--- src/rtl/mesi_req_sched.sv ---
// Request scheduler and MESI line-state store for the L2 controller.
// Arbitrates L1 and snoop requests, runs one request at a time through the
// external per-line MESI FSM (LOAD -> EXEC -> WB), and writes the result back.
module mesi_req_sched #(
  parameter int                 IDX_W    = 4,
  parameter int                 MSG_W    = 4,
  parameter logic [MSG_W-1:0]   IDLE_MSG = 4'hF,
  parameter logic [1:0]         ST_I     = 2'b00,
  parameter int                 SNP_MAX  = 3
) (
  input  logic             clk,
  input  logic             rstb,
  input  logic             l1_req_valid,
  input  logic [MSG_W-1:0] l1_req_cmd,
  input  logic [IDX_W-1:0] l1_req_idx,
  output logic             l1_req_ready,
  input  logic             snp_req_valid,
  input  logic [MSG_W-1:0] snp_req_cmd,
  input  logic [IDX_W-1:0] snp_req_idx,
  output logic             snp_req_ready,
  output logic             fsm_valid,
  output logic             fsm_valid_d,
  output logic [MSG_W-1:0] fsm_nmsg,
  output logic [1:0]       fsm_state_in,
  input  logic [1:0]       fsm_state_out,
  output logic             rsp_valid,
  output logic             rsp_src,
  output logic [IDX_W-1:0] rsp_idx,
  output logic [1:0]       rsp_state,
  output logic             busy
);

  localparam int                 DEPTH   = 1 << IDX_W;
  localparam int                 STK_W   = $clog2(SNP_MAX + 1);
  localparam logic [STK_W-1:0]   STK_MAX = STK_W'(SNP_MAX);

  typedef enum logic [1:0] {
    S_IDLE = 2'd0,
    S_LOAD = 2'd1,
    S_EXEC = 2'd2,
    S_WB   = 2'd3
  } state_e;

  state_e             state_q, state_d;
  logic [STK_W-1:0]   streak_q, streak_d;
  logic [MSG_W-1:0]   cmd_q;
  logic [IDX_W-1:0]   idx_q;
  logic               src_q;
  logic               fsm_valid_q;
  logic               fsm_valid_d_q;
  logic [MSG_W-1:0]   nmsg_q;
  logic [1:0]         state_in_q;
  logic               rsp_valid_q;
  logic [1:0]         table_q [DEPTH];

  logic               snp_grant;
  logic               l1_grant;
  logic [IDX_W-1:0]   grant_idx;
  logic [MSG_W-1:0]   grant_cmd;

  // Arbitration in IDLE: snoops win unless they have starved a waiting L1 request.
  always_comb begin
    // NOTE: every always_comb output gets a default first, so no path can infer a latch.
    snp_grant = 1'b0;
    l1_grant  = 1'b0;
    if (state_q == S_IDLE) begin
      snp_grant = snp_req_valid && (!l1_req_valid || (streak_q < STK_MAX));
      l1_grant  = l1_req_valid && !snp_grant;
    end
    grant_idx = snp_grant ? snp_req_idx : l1_req_idx;
    grant_cmd = snp_grant ? snp_req_cmd : l1_req_cmd;
  end

  // Next-state for the sequencer and the saturating snoop streak counter.
  always_comb begin
    state_d  = state_q;
    streak_d = streak_q;
    unique case (state_q)
      S_IDLE: if (snp_grant || l1_grant) state_d = S_LOAD;
      S_LOAD: state_d = S_EXEC;
      S_EXEC: state_d = S_WB;
      S_WB:   state_d = S_IDLE;
      default: state_d = S_IDLE;
    endcase
    if (l1_grant) begin
      streak_d = '0;
    end else if (snp_grant && (streak_q != STK_MAX)) begin
      streak_d = streak_q + 1'b1;
    end
  end

  // Sequencer state, captured request, and registered FSM strobes/outputs.
  always_ff @(posedge clk or negedge rstb) begin
    // NOTE: sequential state uses non-blocking assignments only, so every flop sees pre-edge values.
    if (!rstb) begin
      state_q       <= S_IDLE;
      streak_q      <= '0;
      cmd_q         <= '0;
      idx_q         <= '0;
      src_q         <= 1'b0;
      fsm_valid_q   <= 1'b0;
      fsm_valid_d_q <= 1'b0;
      nmsg_q        <= IDLE_MSG;
      state_in_q    <= ST_I;
      rsp_valid_q   <= 1'b0;
    end else begin
      state_q  <= state_d;
      streak_q <= streak_d;
      if (snp_grant || l1_grant) begin
        cmd_q <= grant_cmd;
        idx_q <= grant_idx;
        src_q <= snp_grant;
      end
      // Table read at grant time is safe: the previous WB has already written it.
      fsm_valid_q   <= (state_d == S_LOAD);
      state_in_q    <= (state_d == S_LOAD) ? table_q[grant_idx] : ST_I;
      fsm_valid_d_q <= (state_d == S_EXEC);
      nmsg_q        <= (state_d == S_EXEC) ? cmd_q : IDLE_MSG;
      rsp_valid_q   <= (state_d == S_WB);
    end
  end

  // Line-state table: written only in WB with the FSM's resolved state.
  always_ff @(posedge clk or negedge rstb) begin
    if (!rstb) begin
      // NOTE: this table is deliberately built from resettable flops so every line starts Invalid;
      // a RAM macro could not be cleared this way.
      for (int i = 0; i < DEPTH; i++) begin
        table_q[i] <= ST_I;
      end
    end else if (state_q == S_WB) begin
      table_q[idx_q] <= fsm_state_out;
    end
  end

  assign l1_req_ready  = l1_grant;
  assign snp_req_ready = snp_grant;
  assign fsm_valid     = fsm_valid_q;
  assign fsm_valid_d   = fsm_valid_d_q;
  assign fsm_nmsg      = nmsg_q;
  assign fsm_state_in  = state_in_q;
  assign rsp_valid     = rsp_valid_q;
  assign rsp_src       = rsp_valid_q & src_q;
  assign rsp_idx       = rsp_valid_q ? idx_q : '0;
  assign rsp_state     = rsp_valid_q ? fsm_state_out : ST_I;
  assign busy          = (state_q != S_IDLE);

endmodule

--- config.mk ---
export PLATFORM = ihp-sg13g2
export DESIGN_NAME = mesi_req_sched
export DESIGN_NICKNAME = d
export VERILOG_FILES = /design/src/rtl/mesi_req_sched.sv
export SDC_FILE = /design/constraint.sdc
export NUM_CORES = 1
export LEC_CHECK = 0
export BUFFER_PORTS_ARGS = -buffer_cell sg13g2_buf_4
export CORE_AREA = 18 18 102 146
export DETAILED_ROUTE_END_ITERATION = 8
export DIE_AREA = 0 0 120 164
export PLACE_DENSITY_LB_ADDON = 0.25
export SLEW_MARGIN = 15
export SYNTH_ARGS = -nofsm -noshare
export SYNTH_HDL_FRONTEND = slang
export SYNTH_SLANG_ARGS = --single-unit
--- constraint.sdc ---
create_clock -name clk -period 2.8 [get_ports clk]
set_input_delay 0.42 -clock clk [delete_from_list [all_inputs] [get_ports clk]]
set_output_delay 0.42 -clock clk [all_outputs]
set_load 0.01 [all_outputs]
==> results.md <==
* Max-fanout violation count at 0
* WS Path Type: input port to flop
* # Taps at 0
* Total die area at roughly 20000 um^2
* Switching Share at 0.2467
* TritonCTS sink count at 54
* Pint at 2038 uW
* Post-CTS Hold Buffers at 0
* Top delay family on crit path: buffers and inverters
* Outcome: finished, final reports clean
* Area of the multi-input gates at 2232 um^2
* RSZ-0062 raised after global routing: no
* Worst Path Arrival at roughly 1.9 ns
* Post-Synthesis Net Count at 296
* RePlAce Congestion at about 0.47
* Sequential fraction of the synthesis area at 0.5174
* Top FF cell, synth: dfrbpq_1
* Post-synth top cells: dfrbpq_1, mux2_1, nor2_1
* Sw Pwr at 667.5 uW
* Crit. End Element: flop
* Critical Path Stages at 11
* Leading area contributor after synthesis: dfrbpq_1
* Initial drt markers at ~200
* Pins Over Slew Limit at 0
* #FFs+latches synth at 54
* Fin crit share at 0.6427
* Metal2 WL at 5769 um
* Metal4 WL at 563 um
* CP bufs+invs at 4
* Crit-path cells: buf_4 > nand3_1 > nand3_1 > buf_1 > buf_1 > buf_1 > nand3b_1 > a221oi_1 > nor4_2 > a22oi_1 > o21ai_1
* Starting Density at 0.4908
* Num ports at 41
* CP Max Fanout at 8
* Reg2Reg Depth at 10
* Most frequent cell after synthesis: dfrbpq_1
* Synth top area cells: dfrbpq_1, mux2_1, nor2_1
* # rows at 33
* Comb pwr share at 0.292
* Share of power burned in the clock network at 0.104
* Worst-Skew Late Latency at 0.23 ns
* Mapped Avg Cell Area at roughly 19 um^2
* Setup Skew at 0.005215 ns
* Yosys top cell area share at 0.5174
* Global-route wire length before repair at 15960 um
* Vias at between 2000 and 2500
* Synth warnings at 1
* Pwr Density at 461.2 nW/um^2
* Largest net degree at the start of global routing at 9
* Gr ovfl total at 0
* Post-Route Setup TNS at 0 ns
* Share of cells above drive strength 1 at 0.1562
* Total GRT Usage at 0.07641
* Flop pwr share at 0.604
* Fill cells at 590
* Initial antenna violation count at 0
* CTS buffer count at 9
* CTS tree: built
* CP startpoint kind: input port
* Uppermost layer routed: Metal4
* FF/Latch Area at 2645 um^2
* Core Box Area at 10420 um^2
* Max clock buf depth at 2
* PortBufs at 40
* Final setup fails at 0
* Max stage delay on crit path at 0.19 ns
* ANT cells at 0
* Design Power at approximately 2700 uW
* Slowest CP cell: nand3_1
* Nets at between 300 and 400
* Die H at ~160 um
* Post-CTS sizing at 0
* Clock Root Buffer: buf_4
* Max Cap Viol at 0
* Post-CTS Setup Inserts at 0
* Antenna viol nets, final at 0
* Worst min-delay path category: flop to flop
* Hold path cells at 1
* Area grow syn2layout at 14.73%
* Final Util at 0.5630
* First drt pass iteration count at 4
* Die W at 120 um
* DRC viols at 0
* Worst Path Required at 2.92 ns
* Maximum VDD drop at 2.955 mV
* Clk slew on worst S/H paths at 0.05 ns
* Leakage power at 0.3124 uW
* Most frequent CP cell: buf_1
* Worst slew pin tran at 0.4222 ns
* Avg WL per Cell at about 31 um
* Final hold vios at 0
* Drt via density at 6.844
* Synthesized cell area at just over 5000 um^2
* Number of global-route vias before repair at roughly 2300
* Metal3 wire length at roughly 4100 um
* H-tree levels at 3
* Fmax at 555.7 MHz
* Yosys cell types at 29
* Tmin final at approximately 1.8 ns
* Routed wire length at ~10000 um
* Post-Synthesis Cells at 274
* Relative slew slack at 0.8316
* DP Wirelength at between 8000 and 9000 um
==> registers in the layout (all words and copies together) (netlist names) <==
signal        flops
table_q          32
cmd_q             4
fsm_nmsg          4
idx_q             4
fsm_state_in      2
state_q           2
streak_q          2
fsm_valid         1
fsm_valid_d       1
rsp_valid         1
src_q             1
==> through the flow <==
step	area, um^2	cells	setup slack [ns]	hold WS, ns
final	5866	333	1.000	0.2617
after global routing	5866	333	0.8887	0.2772
after CTS	5866	333	1.056	0.2567
after detailed placement	5724	322	0.8113	0.2431
after global placement	5724	322	0.8862	0.2401
after floorplan	5113	274	1.247	0.2292
==> per-layer routing <==
metal,vias up,track usage
Metal1,1115,-
Metal2,1078,0.2116
Metal3,86,0.1035
Metal4,0,0.003848
Metal5,-,0
==> cell usage in the layout (no fill, tap or decap), drive strengths merged <==
master  Yosys  routed
buf        15      72
dfrbpq     54      54
mux2       47      47
nor2       26      26
nand2      21      21
inv        16      18
a21oi      14      14
o21ai      14      14
and2       11      11
nand2b      9       9
nor3        8       8
nand3b      6       6
a221oi      6       6
nand3       4       4
nand4       4       4
or3         4       4
a21o        3       3
nor2b       2       2
a22oi       2       2
or2         2       2
mux4        2       2
nor4        2       2
and4        1       1
and3        1       1
==> cells by family (layout without fill, tap and decap cells) <==
kind of cell,count (synthesis),in the layout,share of synthesized area
flip-flops,54,54,0.5174
AND/OR/NAND/NOR,101,101,0.1764
AO/OA/AOI/OAI,39,39,0.07841
buffers and inverters,31,90,0.04613
multiplexers,49,49,0.1817
==> worst reg2reg max path: stages (launching register included) <==
cell and delay, ns:
dfrbpq_1 0.23, nand3_1 0.20, nand3_1 0.19, buf_1 0.18, buf_1 0.17, buf_1 0.17, nand3b_1 0.11, a221oi_1 0.18
nor4_2 0.07, a22oi_1 0.11, o21ai_1 0.05
==> path summary, 6_finish.rpt <==
kind                               from              end  slack (ns)
max in group asynchronous          rstb        rsp_valid        1.71
setup reg to reg            streak_q[0]  fsm_state_in[1]        1.01
setup / recovery           l1_req_valid  fsm_state_in[1]        1.00
min in group asynchronous          rstb      table_q[20]        0.39
hold / removal                 cmd_q[0]      fsm_nmsg[0]        0.26
hold reg to reg                cmd_q[0]      fsm_nmsg[0]        0.26
==> power by group through the flow <==
| stage | Combinational [uW] | Clock [uW] | Sequential [uW] |
|---|---|---|---|
| final | 791 | 282 | 1630 |
| after detailed placement | 789 | 0 | 1650 |
| after CTS | 798 | 289 | 1640 |
| after global placement | 779 | 0 | 1640 |
| after global routing | 865 | 319 | 1670 |
| after floorplan | 520 | 0 | 1610 |
==> layout make-up <==
type	count	share of cell area
Timing Repair Buffer	63	0.1274
Sequential cell	54	0.4510
Clock inverter	2	0.001856
Clock buffer	9	0.02227
Inverter	16	0.01701
Multi-Input combinational cell	189	0.3805
Note: power is estimated with default switching activity, not from simulation.
